<file path="config.mk">
export PLATFORM = asap7
export DESIGN_NAME = id_ex_stage
export DESIGN_NICKNAME = d
export VERILOG_FILES = /design/src/rtl/mips_pkg.sv /design/src/rtl/id_ex_stage_hazard_detect.sv /design/src/rtl/id_ex_stage.sv
export SDC_FILE = /design/constraint.sdc
export NUM_CORES = 1
export LEC_CHECK = 0
export ABC_CLOCK_PERIOD_IN_PS = 270
export BUFFER_PORTS_ARGS = -buffer_cell BUFx2_ASAP7_75t_R
export CORE_MARGIN = 1
export CORE_UTILIZATION = 35
export CORNER = BC
export CTS_CLUSTER_DIAMETER = 50
export DETAILED_ROUTE_END_ITERATION = 8
export PLACE_DENSITY = 0.72
export RECOVER_POWER = 25
export SYNTH_ARGS = -nofsm -noshare
export SYNTH_HDL_FRONTEND = slang
export SYNTH_SLANG_ARGS = --single-unit
export TNS_END_PERCENT = 1
</file>
<file path="constraint.sdc">
# times in ps, capacitances in fF
create_clock -name clk -period 270 [get_ports clk]
set_input_delay 13.5 -clock clk [delete_from_list [all_inputs] [get_ports clk]]
set_output_delay 13.5 -clock clk [all_outputs]
set_load 2 [all_outputs]
</file>
<file path="src/rtl/mips_pkg.sv">
// mips_pkg
// Shared types and constants for the MIPS pipeline.
//   alu_op_t : ALU operation selector carried in the control bundle.
//   ctrl_t   : decoded control bundle passed from ID through the pipeline.
//   idex_t   : full ID/EX pipeline register payload.
//   REG_ZERO : architectural register $0 (hardwired to zero).
//   is_bypass: true when a WB write targets a given non-zero source register.
package mips_pkg;

  localparam int          DATA_W   = 32;
  localparam int          REG_W    = 5;
  localparam logic [4:0]  REG_ZERO = 5'd0;

  typedef enum logic [2:0] {
    ALU_ADD = 3'd0,
    ALU_SUB = 3'd1,
    ALU_AND = 3'd2,
    ALU_OR  = 3'd3,
    ALU_SLT = 3'd4,
    ALU_NOR = 3'd5,
    ALU_XOR = 3'd6,
    ALU_SLL = 3'd7
  } alu_op_t;

  typedef struct packed {
    logic    reg_write;
    logic    mem_read;
    logic    mem_write;
    logic    mem_to_reg;
    logic    alu_src;
    logic    reg_dst;
    alu_op_t alu_op;
  } ctrl_t;

  typedef struct packed {
    logic              valid;
    logic [REG_W-1:0]  rs;
    logic [REG_W-1:0]  rt;
    logic [REG_W-1:0]  rd;
    logic [DATA_W-1:0] rs_data;
    logic [DATA_W-1:0] rt_data;
    logic [DATA_W-1:0] imm;
    logic [DATA_W-1:0] pc4;
    ctrl_t             ctrl;
  } idex_t;

  // $0 is never a bypass target: its read value is constant zero.
  function automatic logic is_bypass(
    input logic             wr_en,
    input logic [REG_W-1:0] wr_addr,
    input logic [REG_W-1:0] rd_addr
  );
    return wr_en && (wr_addr != REG_ZERO) && (wr_addr == rd_addr);
  endfunction

endpackage

</file>
<file path="src/rtl/id_ex_stage_hazard_detect.sv">
// hazard_detect
// Combinational load-use hazard detector. Flags the case where the
// instruction in EX is a load whose destination (rt) is a source of the
// instruction currently in ID.
//   id_valid, id_rs, id_rt, id_uses_rt : ID-side instruction fields
//   ex_valid, ex_mem_read, ex_rt       : registered EX-side fields
//   lu_hazard                          : one-bubble load-use hazard
module hazard_detect
  import mips_pkg::*;
(
  input  logic             id_valid,
  input  logic [REG_W-1:0] id_rs,
  input  logic [REG_W-1:0] id_rt,
  input  logic             id_uses_rt,
  input  logic             ex_valid,
  input  logic             ex_mem_read,
  input  logic [REG_W-1:0] ex_rt,
  output logic             lu_hazard
);

  logic rs_match;
  logic rt_match;

  assign rs_match  = (ex_rt == id_rs);
  // rt only matters for instructions that actually read it as a source.
  assign rt_match  = id_uses_rt && (ex_rt == id_rt);
  // A load into $0 produces nothing to wait for.
  assign lu_hazard = id_valid && ex_valid && ex_mem_read &&
                     (ex_rt != REG_ZERO) && (rs_match || rt_match);

endmodule

</file>
<file path="src/rtl/id_ex_stage.sv">
// id_ex_stage
// ID/EX pipeline register. Captures operands, immediate, PC+4, register
// fields and the control bundle from ID and presents them to EX one cycle
// later. Detects load-use hazards (bubble + upstream stall), applies a
// same-cycle WB bypass on the operands, squashes on flush and freezes on hold.
//   clk, rst          : clock, synchronous active-high reset
//   id_*              : decoded instruction from IF/ID and register file
//   wb_*              : write-back port, used for same-cycle bypass
//   flush             : squash the ID instruction (taken branch/jump)
//   hold              : EX frozen, keep ID/EX contents
//   stall             : freeze PC and IF/ID this cycle
//   ex_*              : registered outputs towards EX
//   bubble_cnt        : saturating count of load-use bubbles
module id_ex_stage
  import mips_pkg::*;
#(
  parameter int BUBBLE_CNT_W = 16
) (
  input  logic                    clk,
  input  logic                    rst,
  input  logic                    id_valid,
  input  logic [4:0]              id_rs,
  input  logic [4:0]              id_rt,
  input  logic [4:0]              id_rd,
  input  logic [31:0]             id_rs_data,
  input  logic [31:0]             id_rt_data,
  input  logic [31:0]             id_imm,
  input  logic [31:0]             id_pc4,
  input  logic                    id_uses_rt,
  input  ctrl_t                   id_ctrl,
  input  logic                    wb_reg_write,
  input  logic [4:0]              wb_addr,
  input  logic [31:0]             wb_data,
  input  logic                    flush,
  input  logic                    hold,
  output logic                    stall,
  output logic                    ex_valid,
  output logic [4:0]              ex_rs,
  output logic [4:0]              ex_rt,
  output logic [4:0]              ex_rd,
  output logic [31:0]             ex_rs_data,
  output logic [31:0]             ex_rt_data,
  output logic [31:0]             ex_imm,
  output logic [31:0]             ex_pc4,
  output ctrl_t                   ex_ctrl,
  output logic [BUBBLE_CNT_W-1:0] bubble_cnt
);

  localparam logic [BUBBLE_CNT_W-1:0] CNT_MAX = {BUBBLE_CNT_W{1'b1}};
  localparam logic [BUBBLE_CNT_W-1:0] CNT_ONE = {{(BUBBLE_CNT_W-1){1'b0}}, 1'b1};

  idex_t                   payload_reg;
  idex_t                   payload_next;
  logic [BUBBLE_CNT_W-1:0] bubble_cnt_reg;
  logic [BUBBLE_CNT_W-1:0] bubble_cnt_next;
  logic                    lu_hazard;

  // ---------------------------------------------------------------------
  // Hazard detection against the registered EX slot.
  // ---------------------------------------------------------------------
  hazard_detect u_hazard_detect (
    .id_valid    (id_valid),
    .id_rs       (id_rs),
    .id_rt       (id_rt),
    .id_uses_rt  (id_uses_rt),
    .ex_valid    (payload_reg.valid),
    .ex_mem_read (payload_reg.ctrl.mem_read),
    .ex_rt       (payload_reg.rt),
    .lu_hazard   (lu_hazard)
  );

  // Flush wins over both hazard and hold: the ID instruction is discarded,
  // so there is nothing to keep upstream. Reset also releases the stall so
  // the front end restarts cleanly.
  assign stall = ~rst & (lu_hazard | hold) & ~flush;

  // ---------------------------------------------------------------------
  // WB bypass muxes, one per source operand (index 0 = rs, 1 = rt).
  // ---------------------------------------------------------------------
  logic [4:0]  src_addr [2];
  logic [31:0] src_rf   [2];
  logic [31:0] src_val  [2];

  assign src_addr[0] = id_rs;
  assign src_addr[1] = id_rt;
  assign src_rf[0]   = id_rs_data;
  assign src_rf[1]   = id_rt_data;

  genvar gi;
  generate
    for (gi = 0; gi < 2; gi++) begin : g_bypass
      assign src_val[gi] = is_bypass(wb_reg_write, wb_addr, src_addr[gi])
                           ? wb_data : src_rf[gi];
    end
  endgenerate

  // ---------------------------------------------------------------------
  // Next-state selection: flush > hold > load-use bubble > load.
  // ---------------------------------------------------------------------
  always_comb begin
    payload_next    = payload_reg;
    bubble_cnt_next = bubble_cnt_reg;
    if (flush) begin
      payload_next = '0;
    end else if (hold) begin
      payload_next = payload_reg;
    end else if (lu_hazard) begin
      // Fully zeroed bubble keeps EX deterministic.
      payload_next = '0;
      if (bubble_cnt_reg != CNT_MAX) begin
        bubble_cnt_next = bubble_cnt_reg + CNT_ONE;
      end
    end else begin
      payload_next.valid   = id_valid;
      payload_next.rs      = id_rs;
      payload_next.rt      = id_rt;
      payload_next.rd      = id_rd;
      payload_next.rs_data = src_val[0];
      payload_next.rt_data = src_val[1];
      payload_next.imm     = id_imm;
      payload_next.pc4     = id_pc4;
      // Fields of an empty slot are still captured, but its control must
      // never cause side effects downstream.
      payload_next.ctrl    = id_valid ? id_ctrl : '0;
    end
  end

  always_ff @(posedge clk) begin
    if (rst) begin
      payload_reg    <= '0;
      bubble_cnt_reg <= '0;
    end else begin
      payload_reg    <= payload_next;
      bubble_cnt_reg <= bubble_cnt_next;
    end
  end

  // ---------------------------------------------------------------------
  // Output mapping.
  // ---------------------------------------------------------------------
  assign ex_valid   = payload_reg.valid;
  assign ex_rs      = payload_reg.rs;
  assign ex_rt      = payload_reg.rt;
  assign ex_rd      = payload_reg.rd;
  assign ex_rs_data = payload_reg.rs_data;
  assign ex_rt_data = payload_reg.rt_data;
  assign ex_imm     = payload_reg.imm;
  assign ex_pc4     = payload_reg.pc4;
  assign ex_ctrl    = payload_reg.ctrl;
  assign bubble_cnt = bubble_cnt_reg;

endmodule
</file>
* Yosys cells after proc, flatten, opt, wreduce, memory -nomap -nowiden
Cells that the tools add are included.
** Cells by class
- Add/sub/neg operators :: 1
- Multipliers :: 0
- Div/mod/pow operators :: 0
- Order comparisons :: 0
- Eq/ne operators :: 5
- Shifts and indexed selects :: 0
- Mux-type cells :: 4
- Bitwise logic cells :: 6
- Reductions and logical operators :: 13
** Operator list (number)
- 153-bit two-way mux :: 1
- 32-bit two-way mux :: 2
- 5-bit equality test :: 4
- 16-bit by 1-bit adder with 16-bit output (second input constant) :: 1
- 16-bit inequality test (second input constant) :: 1
- 5-bit nonzero test :: 2
- 9-bit two-way mux :: 1
- 1-bit logical AND :: 8
- 4-bit AND reduction :: 1
- 1-bit NOT :: 3
- 1-bit AND :: 2
- 2-bit OR reduction :: 1
- 1-bit logical OR :: 1
- 1-bit bitwise OR :: 1
** Word-level totals
- Register bits :: 169
- Bits in latches :: 0
- RAM bits :: 0
- Bits in read-only memories :: 0
- Input bits :: 196
- Word-level logic and storage cells :: 45
- Memories :: 0

* Depth between registers and ports, before layout
Gate-level depths: netlist (run 1).
- Depth in word-level cells :: 7
- Gate-level depth with buffers :: 7
- Depth with buffers taken out :: 6

* By module
A second synthesis (run 1) with hierarchy kept.
** Unflattened totals
- Cells, all modules :: 854
- Area, all modules :: 114.191 um^2
** By module, submodules not included
- id_ex_stage :: times used 1, cells each 838, area each 111.902 um^2
- hazard_detect :: times used 1, cells each 16, area each 2.289 um^2

* Worst setup path before layout (run 1)
No wires, ideal clock.
- Path kind :: reg2reg
- Start :: reg payload_reg (netlist bit ex_rt[3])
- End :: reg bubble_cnt_reg[4], in the netlist bubble_cnt[4]
- Arrival time :: 193.9 ps
- Setup slack :: 60.7 ps
- Stages on the path, launching flop included :: 8
- Path buffers :: 1
- Clock period less this slack :: 209.3 ps
- Path through :: DFFHQNx1 > XOR2x2 > AND5x1 > AO21x2 > AND3x1 > BUFx3 > AO21x1 > AND3x1
** Between the ends
- Longest elaborated chain between the ends :: 5
- Elaborated cells between the ends (all ways) :: 8
- Classes of those cells :: eq/ne (2); reduce/logical (6)
** RTL lines
- start: declaration :: line id_ex_stage.sv:52 : idex_t payload_reg;
- start signal: assignment :: line id_ex_stage.sv:133 : payload_reg <= payload_next;
- 5-bit equality test :: line id_ex_stage_hazard_detect.sv:26 : assign rt_match = id_uses_rt && (ex_rt == id_rt);
- 1-bit logical AND :: line id_ex_stage_hazard_detect.sv:26
- 1-bit logical OR :: line id_ex_stage_hazard_detect.sv:29 : (ex_rt != REG_ZERO) && (rs_match || rt_match);
- 1-bit logical AND * :: line id_ex_stage_hazard_detect.sv:29
- 4-bit AND reduction (no source line) *
- end signal: assignment :: line id_ex_stage.sv:134 : bubble_cnt_reg <= bubble_cnt_next;
- end: declaration :: line id_ex_stage.sv:54 : logic [BUBBLE_CNT_W-1:0] bubble_cnt_reg;
Mark *: on every way between the ends. The rest lies on a longest branch, timed or not.
A chain may end at the register's enable or synchronous reset.

* Final worst setup path (run 1)
- Start :: reg payload_reg (netlist bit ex_rt[3])
- End :: reg payload_reg (netlist bit ex_ctrl[5])
** Between the ends
- Longest elaborated chain between the ends :: 5
- Elaborated cells between the ends (all ways) :: 8
- Classes of those cells :: eq/ne (2); mux (1); reduce/logical (5)
** RTL lines
- 5-bit equality test :: line id_ex_stage_hazard_detect.sv:26
- 1-bit logical AND :: line id_ex_stage_hazard_detect.sv:26
- 1-bit logical OR :: line id_ex_stage_hazard_detect.sv:29
- 1-bit logical AND * :: line id_ex_stage_hazard_detect.sv:29
- 153-bit two-way mux * :: line id_ex_stage.sv:107 : end else if (lu_hazard) begin
Marks and branches as above.

==> out/metrics.yaml, run 1 <==
result_of_the_run: "finished, violations left"
violations: "negative hold slack"
synthesis.area_per_instance_um2: 0.129
core_um2: 291
hpwlAfterDp_um: 2150
layout.nets: 1887
finalSetupViolations: 0
end_kind: "flip-flop"
diodes: 0
yosys.cell_types.count: 28
cts_tree: "built"
wire_length_of_the_first_global_routing_pass_um: 4980
numPlacedInstances: 1236
timing.critical_path.buf_inv: 3
hold-path-cell-count: 5
fillerInstances: 1184
setup.reg_to_reg.worst_slack_ps: 6
clock-root-buffer: "BUFx4"
total_of_flip_flops_plus_latches_after_synthesis: 169
tritoncts_num_sinks: 169
cp_slowest_cell: "DFFHQNx1"
final_min_period_over_clock_period: 0.978
cts_resized: 0
detail_route.wirelength_um: 3870
placement_rows: 63
cp_data_required_time_ps: 327
r2r-start: "ex_rt[3]"
ys_warn_count: 1
number_of_global_route_vias_before_repair: 9920
list_of_cells_traversed_by_the_critical_path: "XOR2x2 -> AND5x1 -> AO21x2 -> AOI21x1 -> BUFx3 -> AO32x1 -> BUFx2 -> BUFx2"
period_needed_ps: 264
largest_buffer_count_on_any_clock_path: 2
critPathKind: "flip-flop to flip-flop"
hp-start: "id_imm[19]"
clock_skew_ps: 5.09
die_footprint_um2: 368
synthesis.nets: 994
mapped_cell_area_um2: 103
gp_weighted_congestion: 0.580
max_clock_freq_mhz: 3790
final_antenna_net_count: 0
vias_per_cell: 6.51
cpPeakStageDelay_ps: 49
max-cap-violations: 0
final_layout_size_suffix_gt1_frac: 0.627
placedInstanceArea_um2: 130
r2r_end: "ex_ctrl[5]"
clk_pin_slew_ps: 15
clk_latency_ps: 64
cp.arrival_ps: 321
numCtsBuffers: 17
pin_count_of_the_biggest_net_entering_global_routing: 147
die-width_um: 19.2
crit_path_max_fanout: 30
hold_viol: 22
fin_setup_tns_ps: 0
cts-htree-levels: 4
top_level_ports: 366
floorplan.initialDensity: 0.355
die_h_um: 19.2
slew_headroom: 0.391
worst_path_most_repeated_cell: "BUFx2"
port_buffers: 365
layout.cells.most_common_list: "BUFx2 (928), INVx1 (175), DFFHQNx1 (169), AO32x1 (153), AO21x1 (77)"
whs_endpoint: "ex_imm[19]"
postSynthCellCount: 798
tightestPinTransition_ps: 195
rsz_0062_raised_after_global_routing: "no"
global_route.usage.total: 0.106
initialDrtViolationCount: 258
layout.cell_area.non_filler_um2: 178
routed-via-count: 11900
power.density_nw_per_um2: 13900
layout_commonest_cell: "BUFx2"
synthToLayoutAreaGrowth_pct: 72.0
globalRouteOverflowTotal: 0
drt_first_pass_iters: 4
drt_drc_violations_left: 0
timing.critical_path.max_delay_family: "compound AO/OA/AOI/OAI gates"
avgRoutedWirePerCell_um: 2.12
min_path_type: "primary input to flip-flop"
synth-seq-area-share: 0.477
reg2reg_depth: 8
vdd_drop_max_uv: 6080
report.final.slew_viol_count: 0
leakagePower_nw: 113
fin_worst_hold_slack_ps: -2.60
stdcell_count: 1830
cp-start-kind: "flip-flop"
==> cells by family (layout without fill, tap and decap cells) <==
| logic type | count (synthesis) | after routing | share of synthesized area |
|---|---|---|---|
| buffers and inverters | 241 | 1147 | 0.128 |
| and+or+nand+nor | 129 | 129 | 0.115 |
| xor gates and xnor gates | 21 | 21 | 0.0330 |
| AOI/OAI and AO/OA | 238 | 238 | 0.247 |
| DFF | 169 | 169 | 0.477 |
==> where the power goes <==
part,total (mW),switching [mW],leakage (nW),internal [mW]
clock network,1.06,0.407,6.35,0.652
registers,0.988,0.00999,27.7,0.978
logic,0.428,0.171,78.6,0.256
total,2.47,0.588,113,1.89
==> per-stage QoR <==
stage,total power [mW],setup WS [ps],hold WS [ps],util
floorplan,1.16,60.7,16.1,-
global placement,1.27,34.7,27.8,0.446
detailed placement,1.27,32.6,28.0,0.446
CTS,2.37,17.3,-35.0,0.534
global route,2.52,1.15,-4.75,0.610
finish,2.47,6.04,-2.60,0.610
==> worst reg2reg max path, stage by stage (launching register included) <==
cell      delay, ps
DFFHQNx1         49
XOR2x2           29
AND5x1           29
AO21x2           18
AOI21x1          33
BUFx3            38
AO32x1           35
BUFx2            14
BUFx2            12
==> cell usage after synthesis, drive strengths merged <==
library cell,instances,area [µm²]
XNOR2,4,0.642
BUF,66,5.54
AND4,2,0.204
AOI21,4,0.467
OR5,3,0.350
INV,175,7.65
NAND3,3,0.481
AOI211,1,0.175
OA211,1,0.117
OA21,1,0.102
OR2,4,0.350
AND2,71,6.21
NOR2,6,0.525
OR4,3,0.306
AO32,153,17.8
AND5,3,0.350
AND3,16,1.40
XOR2,17,2.77
DFFHQN,169,49.3
AO21,78,6.84
NAND2,12,1.05
NOR3,2,0.321
OR3,4,0.350
==> what timing repair did <==
item                                   in CTS  in global routing
endpoints found under the hold margin     163                149
hold buffers                              256                306
setup buffers                               0                  0
==> final cells by class <==
cell class / instances / area (µm²) / area share
Sequential cell: 169 / 49.3 / 0.277
Clock inverter: 6 / 1.04 / 0.00582
Inverter: 175 / 7.65 / 0.0431
Tap cell: 126 / 3.67 / 0.0207
Clock buffer: 26 / 6.01 / 0.0338
Timing Repair Buffer: 940 / 69.2 / 0.389
Multi-Input combinational cell: 388 / 40.9 / 0.230
==> worst max path at each step <==
stage	endpoint	cells past startpoint	start
after floorplan	bubble_cnt[4]	7	ex_rt[3]
after global placement	ex_pc4[21]	6	ex_rt[3]
after detailed placement	ex_pc4[25]	6	ex_rt[3]
after CTS	stall	6	ex_rt[3]
after global routing	ex_ctrl[5]	8	ex_rt[3]
final	ex_ctrl[5]	8	ex_rt[3]
==> routing by layer <==
layer,vias to the layer above,GRT usage,wire length (µm)
M1,4546,-,-
M2,6046,0.205,1130
M3,1068,0.210,1950
M4,255,0.0531,523
M5,2,0.0539,264
M6,2,0,0
M7,-,0,0
Note: power is estimated with default switching activity, not from simulation.
==> inputs of run 2 (changes only) <==
--- a/config.mk
+++ b/config.mk
@@ -10,6 +10,7 @@
 export CORE_MARGIN = 1
 export CORE_UTILIZATION = 35
 export CORNER = BC
+export CTS_BUF_LIST = BUFx4_ASAP7_75t_R
 export CTS_CLUSTER_DIAMETER = 50
 export DETAILED_ROUTE_END_ITERATION = 8
 export PLACE_DENSITY = 0.72
==> run 2 against run 1 <==
Compared with the run above: the run now ends clean; sequential share of layout area grew 1.1 points; flip-flop and latch count is the same; hold slack gained 5.3 ps; combinational power decreased by 2%; critical endpoint is now ex_pc4[24]; largest power group is now registers.
==> out/metrics.yaml, run 2 (synthesis results as in run 1) <==
clock-root-buffer: "BUFx4"
clk_latency_ps: 58  # -6 ps
diodes: 0  # unchanged
avgRoutedWirePerCell_um: 2.12  # +0.22%
globalRouteOverflowTotal: 0  # unchanged
initialDrtViolationCount: 263  # +1.9%
switchingPower_mw: 0.559  # -5.0%
final_min_period_over_clock_period: 0.946  # -0.0321
power.density_nw_per_um2: 11500  # -17%
layout.cells.most_common_list: "BUFx2 (882), INVx1 (175), DFFHQNx1 (169), AO32x1 (153), AO21x1 (77)"
gp_weighted_congestion: 0.580  # unchanged
floorplan.initialDensity: 0.355  # unchanged
numPlacedInstances: 1236  # unchanged
cts_tree: "built"
p_sw_frac: 0.283  # +0.0456
number_of_global_route_vias_before_repair: 9858  # -0.63%
cts_resized: 0  # unchanged
leakagePower_nw: 106  # -6.3%
final_antenna_net_count: 0  # unchanged
stdcell_count: 1785  # -2.5%
final_layout_size_suffix_gt1_frac: 0.617  # -0.0101
crit_path_max_fanout: 30  # unchanged
pin_count_of_the_biggest_net_entering_global_routing: 147  # unchanged
min_path_type: "primary input to flip-flop"
tritoncts_num_sinks: 169  # unchanged
die_h_um: 19.2  # unchanged
wire_length_of_the_first_global_routing_pass_um: 4930  # -1.1%
drt_first_pass_iters: 4  # unchanged
clk_pin_slew_ps: 23  # +8 ps
layout_commonest_cell: "BUFx2"
clock_power_frac: 0.290  # -0.138
p_int_mw: 1.41  # -25%
tightestPinTransition_ps: 211  # +15.8 ps
period_needed_ps: 255  # -8.67 ps
drt_drc_violations_left: 0  # unchanged
placement_rows: 63  # unchanged
largest_buffer_count_on_any_clock_path: 2  # unchanged
port_buffers: 365  # unchanged
cts-htree-levels: 4  # unchanged
critPathKind: "flip-flop to flip-flop"
cp-start-kind: "flip-flop"
fin_setup_tns_ps: 0  # unchanged
synthToLayoutAreaGrowth_pct: 65.4
result_of_the_run: "complete, no violations"
max_clock_freq_mhz: 3920  # +3.4%
rsz_0062_raised_after_global_routing: "no"
postCtsSetupRepairBufs: 0  # unchanged
clock_skew_ps: 5.25  # +0.165 ps
cp.arrival_ps: 311  # -10 ps
detail_route.wirelength_um: 3780  # -2.2%
slew_headroom: 0.342  # -0.0493
post_cts_hold_buffer_count: 256  # unchanged
routed-via-count: 11700  # -1.9%
report.final.slew_viol_count: 0  # unchanged
top_level_ports: 366  # unchanged
vdd_drop_max_uv: 4410  # -27%
global_route.usage.total: 0.105  # -0.000700
die_footprint_um2: 368  # unchanged
setup.reg_to_reg.worst_slack_ps: 15  # +9 ps
combPwrFrac: 0.213  # +0.040
hpwlAfterDp_um: 2150  # unchanged
worst_slack_ps: 14.7  # +8.67 ps
end_kind: "flip-flop"
post-route-util: 0.587  # -0.0236
vias_per_cell: 6.55  # +0.58%
numCtsBuffers: 17  # unchanged
die-width_um: 19.2  # unchanged
finalSetupViolations: 0  # unchanged
placement.setup.worst_slack_ps: 32.6  # unchanged
core_um2: 291  # unchanged
seq_power_share: 0.497  # +0.098
cp_data_required_time_ps: 326  # about the same
layout.nets: 1842  # -2.4%
max-cap-violations: 0  # unchanged
hold_viol: 0  # -100%
[run 2: cell types whose count changed in the layout (fill, tap and decap cells not counted), sizes merged]
| cell | before | now |
|---|---|---|
| BUF | 966 | 913 |
| INV | 179 | 187 |
[run 2: power by group through the flow]
stage               registers [mW]  clock network [mW]  logic (mW)
floorplan                     1.02                   0       0.146
global placement              1.02                   0       0.251
detailed placement            1.02                   0       0.252
CTS                          0.980               0.572       0.322
global route                 0.982               0.599       0.433
finish                       0.981               0.572       0.419
[run 2: layout make-up]
type | count | area (µm²)
Clock buffer | 18 | 1.84
Clock inverter | 14 | 1.62
Fill cell | 1210 | 120
Inverter | 175 | 7.65
Multi-Input combinational cell | 388 | 40.9
Sequential cell | 169 | 49.3
Tap cell | 126 | 3.67
Timing Repair Buffer | 895 | 65.9
[run 2: path summary, 6_finish.rpt]
check	startpoint	to	cells after the start
setup / recovery	ex_rt[3]	ex_pc4[24]	7
hold / removal	id_pc4[10]	ex_pc4[10]	5
setup reg to reg	ex_rt[3]	ex_pc4[24]	7
hold reg to reg	bubble_cnt[9]	bubble_cnt[9]	1
[run 2: worst max-delay path, stage by stage (launching register included)]
cell and delay, ps:
DFFHQNx1 51, XOR2x2 29, AND5x1 29, AO21x2 18
AOI21x1 31, BUFx3 37, AO32x1 33, BUFx2 14
[run 2: metrics by stage]
step | total power [mW] | instance area [µm²] | hold slack, ps
floorplan | 1.16 | 103 | 16.1
global placement | 1.27 | 130 | 27.8
CTS | 1.87 | 152 | -31.2
finish | 1.97 | 171 | 2.66
detailed placement | 1.27 | 130 | 28.0
global route | 2.01 | 171 | -1.15
[run 2: routing by layer]
| metal | GRT usage | wire, µm | part of all wire |
|---|---|---|---|
| M3 | 0.214 | 1900 | 0.50 |
| M5 | 0.0528 | 275 | 0.073 |
| M7 | 0 | 0 | 0 |
| M2 | 0.200 | 1110 | 0.29 |
| M4 | 0.0522 | 496 | 0.13 |
| M6 | 0 | 0 | 0 |
==> inputs of run 3 (changes only) <==
--- a/config.mk
+++ b/config.mk
@@ -7,7 +7,7 @@
 export LEC_CHECK = 0
 export ABC_CLOCK_PERIOD_IN_PS = 270
 export BUFFER_PORTS_ARGS = -buffer_cell BUFx2_ASAP7_75t_R
-export CORE_MARGIN = 1
+export CORE_MARGIN = 2
 export CORE_UTILIZATION = 35
 export CORNER = BC
 export CTS_BUF_LIST = BUFx4_ASAP7_75t_R
==> run 3 against run 2 <==
Compared with the run above: fmax rose by 0.59%; setup slack improved by 1.5 ps; flip-flop and latch count is the same; clock power about the same; wire length increased by 9.3%; via count up 1.6%; count of clock-buffer cells in the layout unchanged; global-route usage shrank 1.1 points; final cell count is 0.17% higher; utilization shrank 0.055 points; critical path type unchanged.
==> out/metrics.yaml, run 3 (synthesis results as in run 1) <==
vdd_drop_max_uv: 5200  # +18%
final_layout_size_suffix_gt1_frac: 0.618  # +0.000691
layout_commonest_cell: "BUFx2"
layout.nets: 1845  # +0.16%
combPwrFrac: 0.213  # about the same
diodes: 0  # unchanged
cts-htree-levels: 4  # unchanged
crit_path_max_fanout: 73  # +140%
p_int_mw: 1.41  # +0.10%
layout.cells.most_common_list: "BUFx2 (889), INVx1 (175), DFFHQNx1 (169), AO32x1 (153), AO21x1 (77)"
leakagePower_nw: 105  # -0.26%
finalSetupViolations: 0  # unchanged
cts_resized: 0  # unchanged
floorplan.initialDensity: 0.355  # unchanged
core_um2: 291  # unchanged
min_path_type: "primary input to flip-flop"
power.density_nw_per_um2: 11600  # +0.16%
clk_pin_slew_ps: 23  # about the same
die-width_um: 21.2  # +10%
wire_length_of_the_first_global_routing_pass_um: 5390  # +9.4%
tritoncts_num_sinks: 169  # unchanged
result_of_the_run: "complete, no violations"
max-cap-violations: 0  # unchanged
cp_data_required_time_ps: 328  # +2 ps
grt_use_m2: 0.173  # -0.0268
tightestPinTransition_ps: 187  # -24.0 ps
final_min_period_over_clock_period: 0.940  # -0.00556
drt_drc_violations_left: 0  # unchanged
placement_rows: 63  # unchanged
drt_first_pass_iters: 5  # +1
max_clock_freq_mhz: 3940  # +0.59%
clock-root-buffer: "BUFx4"
critPathKind: "flip-flop to flip-flop"
fin_setup_tns_ps: 0  # unchanged
r2r-start: "ex_rt[3]"
period_needed_ps: 254  # -1.50 ps
r2r_end: "ex_imm[20]"
switchingPower_mw: 0.558  # about the same
hold_viol: 0  # unchanged
globalRouteOverflowTotal: 0  # unchanged
clock_skew_ps: 3.96  # -1.29 ps
rsz_0062_raised_after_global_routing: "no"
numCtsBuffers: 17  # unchanged
layout.cell_area.non_filler_um2: 171  # about the same
report.final.slew_viol_count: 0  # unchanged
routed-via-count: 11900  # +1.6%
top_level_ports: 366  # unchanged
reg2reg_depth: 7  # unchanged
gp_weighted_congestion: 0.588  # +1.3%
number_of_global_route_vias_before_repair: 9581  # -2.8%
setup.reg_to_reg.worst_slack_ps: 16  # +2 ps
pin_count_of_the_biggest_net_entering_global_routing: 124  # -16%
port_buffers: 365  # unchanged
end_kind: "flip-flop"
cp.arrival_ps: 312  # about the same
global_route.usage.total: 0.0948  # -0.0107
die_footprint_um2: 449  # +22%
setup.worst_path.end: "ex_imm[20]"
clock_power_frac: 0.289  # about the same
largest_buffer_count_on_any_clock_path: 2  # unchanged
vias_per_cell: 6.65  # +1.4%
global_routing_m4_resource_utilization: 0.0571  # +0.00485
grt.busiest_layer: "M3"
placedInstanceArea_um2: 129  # -0.36%
die_h_um: 21.2  # +10%
avgRoutedWirePerCell_um: 2.31  # +9.1%
hpwlAfterDp_um: 2480  # +15%
slew_headroom: 0.417  # +0.0750
final_antenna_net_count: 0  # unchanged
seq_power_share: 0.497  # about the same
m3_usage: 0.187  # -0.0264
detail_route.wirelength_um: 4140  # +9.3%
p_sw_frac: 0.283  # -0.000294
cts_tree: "built"
setup.worst_path.start: "ex_rt[3]"
initialDrtViolationCount: 230  # -13%
clk_latency_ps: 58  # about the same
synthToLayoutAreaGrowth_pct: 65.2  # about the same
cp-start-kind: "flip-flop"
==> run 3: how the worst min path moves through the flow <==
stage / from / end / slack [ps] / depth (start not counted)
after global routing: wb_data[12] / ex_rt_data[12] / -0.3 / 5
after detailed placement: id_imm[27] / ex_imm[27] / 28 / 2
final: wb_data[12] / ex_rt_data[12] / 3 / 5
after floorplan: id_imm[10] / ex_imm[10] / 16 / 1
after global placement: id_pc4[17] / ex_pc4[17] / 28 / 2
after CTS: id_rs[0] / ex_rs[0] / -31 / 2
==> run 3: cell type report <==
| type | count | area [µm²] |
|---|---|---|
| clock inverter | 14 | 1.41 |
| clock buffer | 18 | 1.84 |
| tap | 126 | 3.67 |
| multi-input combinational | 388 | 40.9 |
| fill | 1205 | 120 |
| inverter | 175 | 7.65 |
| sequential | 169 | 49.3 |
| timing repair buffer | 898 | 65.9 |
==> run 3: worst max-delay path, cell delays in order, from the launching register on <==
cell	delay, ps
DFFHQNx1	51
XOR2x2	29
AND5x1	28
AO21x2	18
AOI21x1	14
BUFx6f	21
AO32x1	44
BUFx2	15
==> run 3: routing by layer <==
metal | routed length [µm] | up-vias
M1 | - | 4464
M2 | 1220 | 6008
M3 | 2040 | 1128
M4 | 578 | 282
M5 | 298 | 0
M6 | 0 | 0
M7 | 0 | -
==> run 3: repair_timing <==
item | 4_1_cts | 5_1_grt
setup buffers | 0 | 0
hold buffers | 255 | 269
endpoints found under the hold margin | 157 | 129
==> run 3: metrics by stage <==
| stage | utilization | hold slack, ps | power (mW) | std cells | worst slack, ps |
|---|---|---|---|---|---|
| 6_report | 0.586 | 2.96 | 1.97 | 1788 | 16.2 |
| 5_1_grt | 0.586 | -0.302 | 2.01 | 1788 | 5.98 |
| 4_1_cts | 0.519 | -31.2 | 1.88 | 1519 | 21.5 |
| 3_5_place_dp | 0.444 | 28.0 | 1.27 | 1232 | 31.2 |
| 3_3_place_gp | 0.444 | 27.8 | 1.27 | 1232 | 44.0 |
| 2_1_floorplan | - | 16.1 | 1.16 | 798 | 60.7 |
==> run 3: power groups by stage <==
stage	Clock [mW]	Sequential [mW]	Combinational, mW
after detailed placement	0	1.02	0.253
after CTS	0.574	0.980	0.323
after global placement	0	1.02	0.252
final	0.571	0.981	0.421
after global routing	0.596	0.982	0.436
after floorplan	0	1.02	0.146
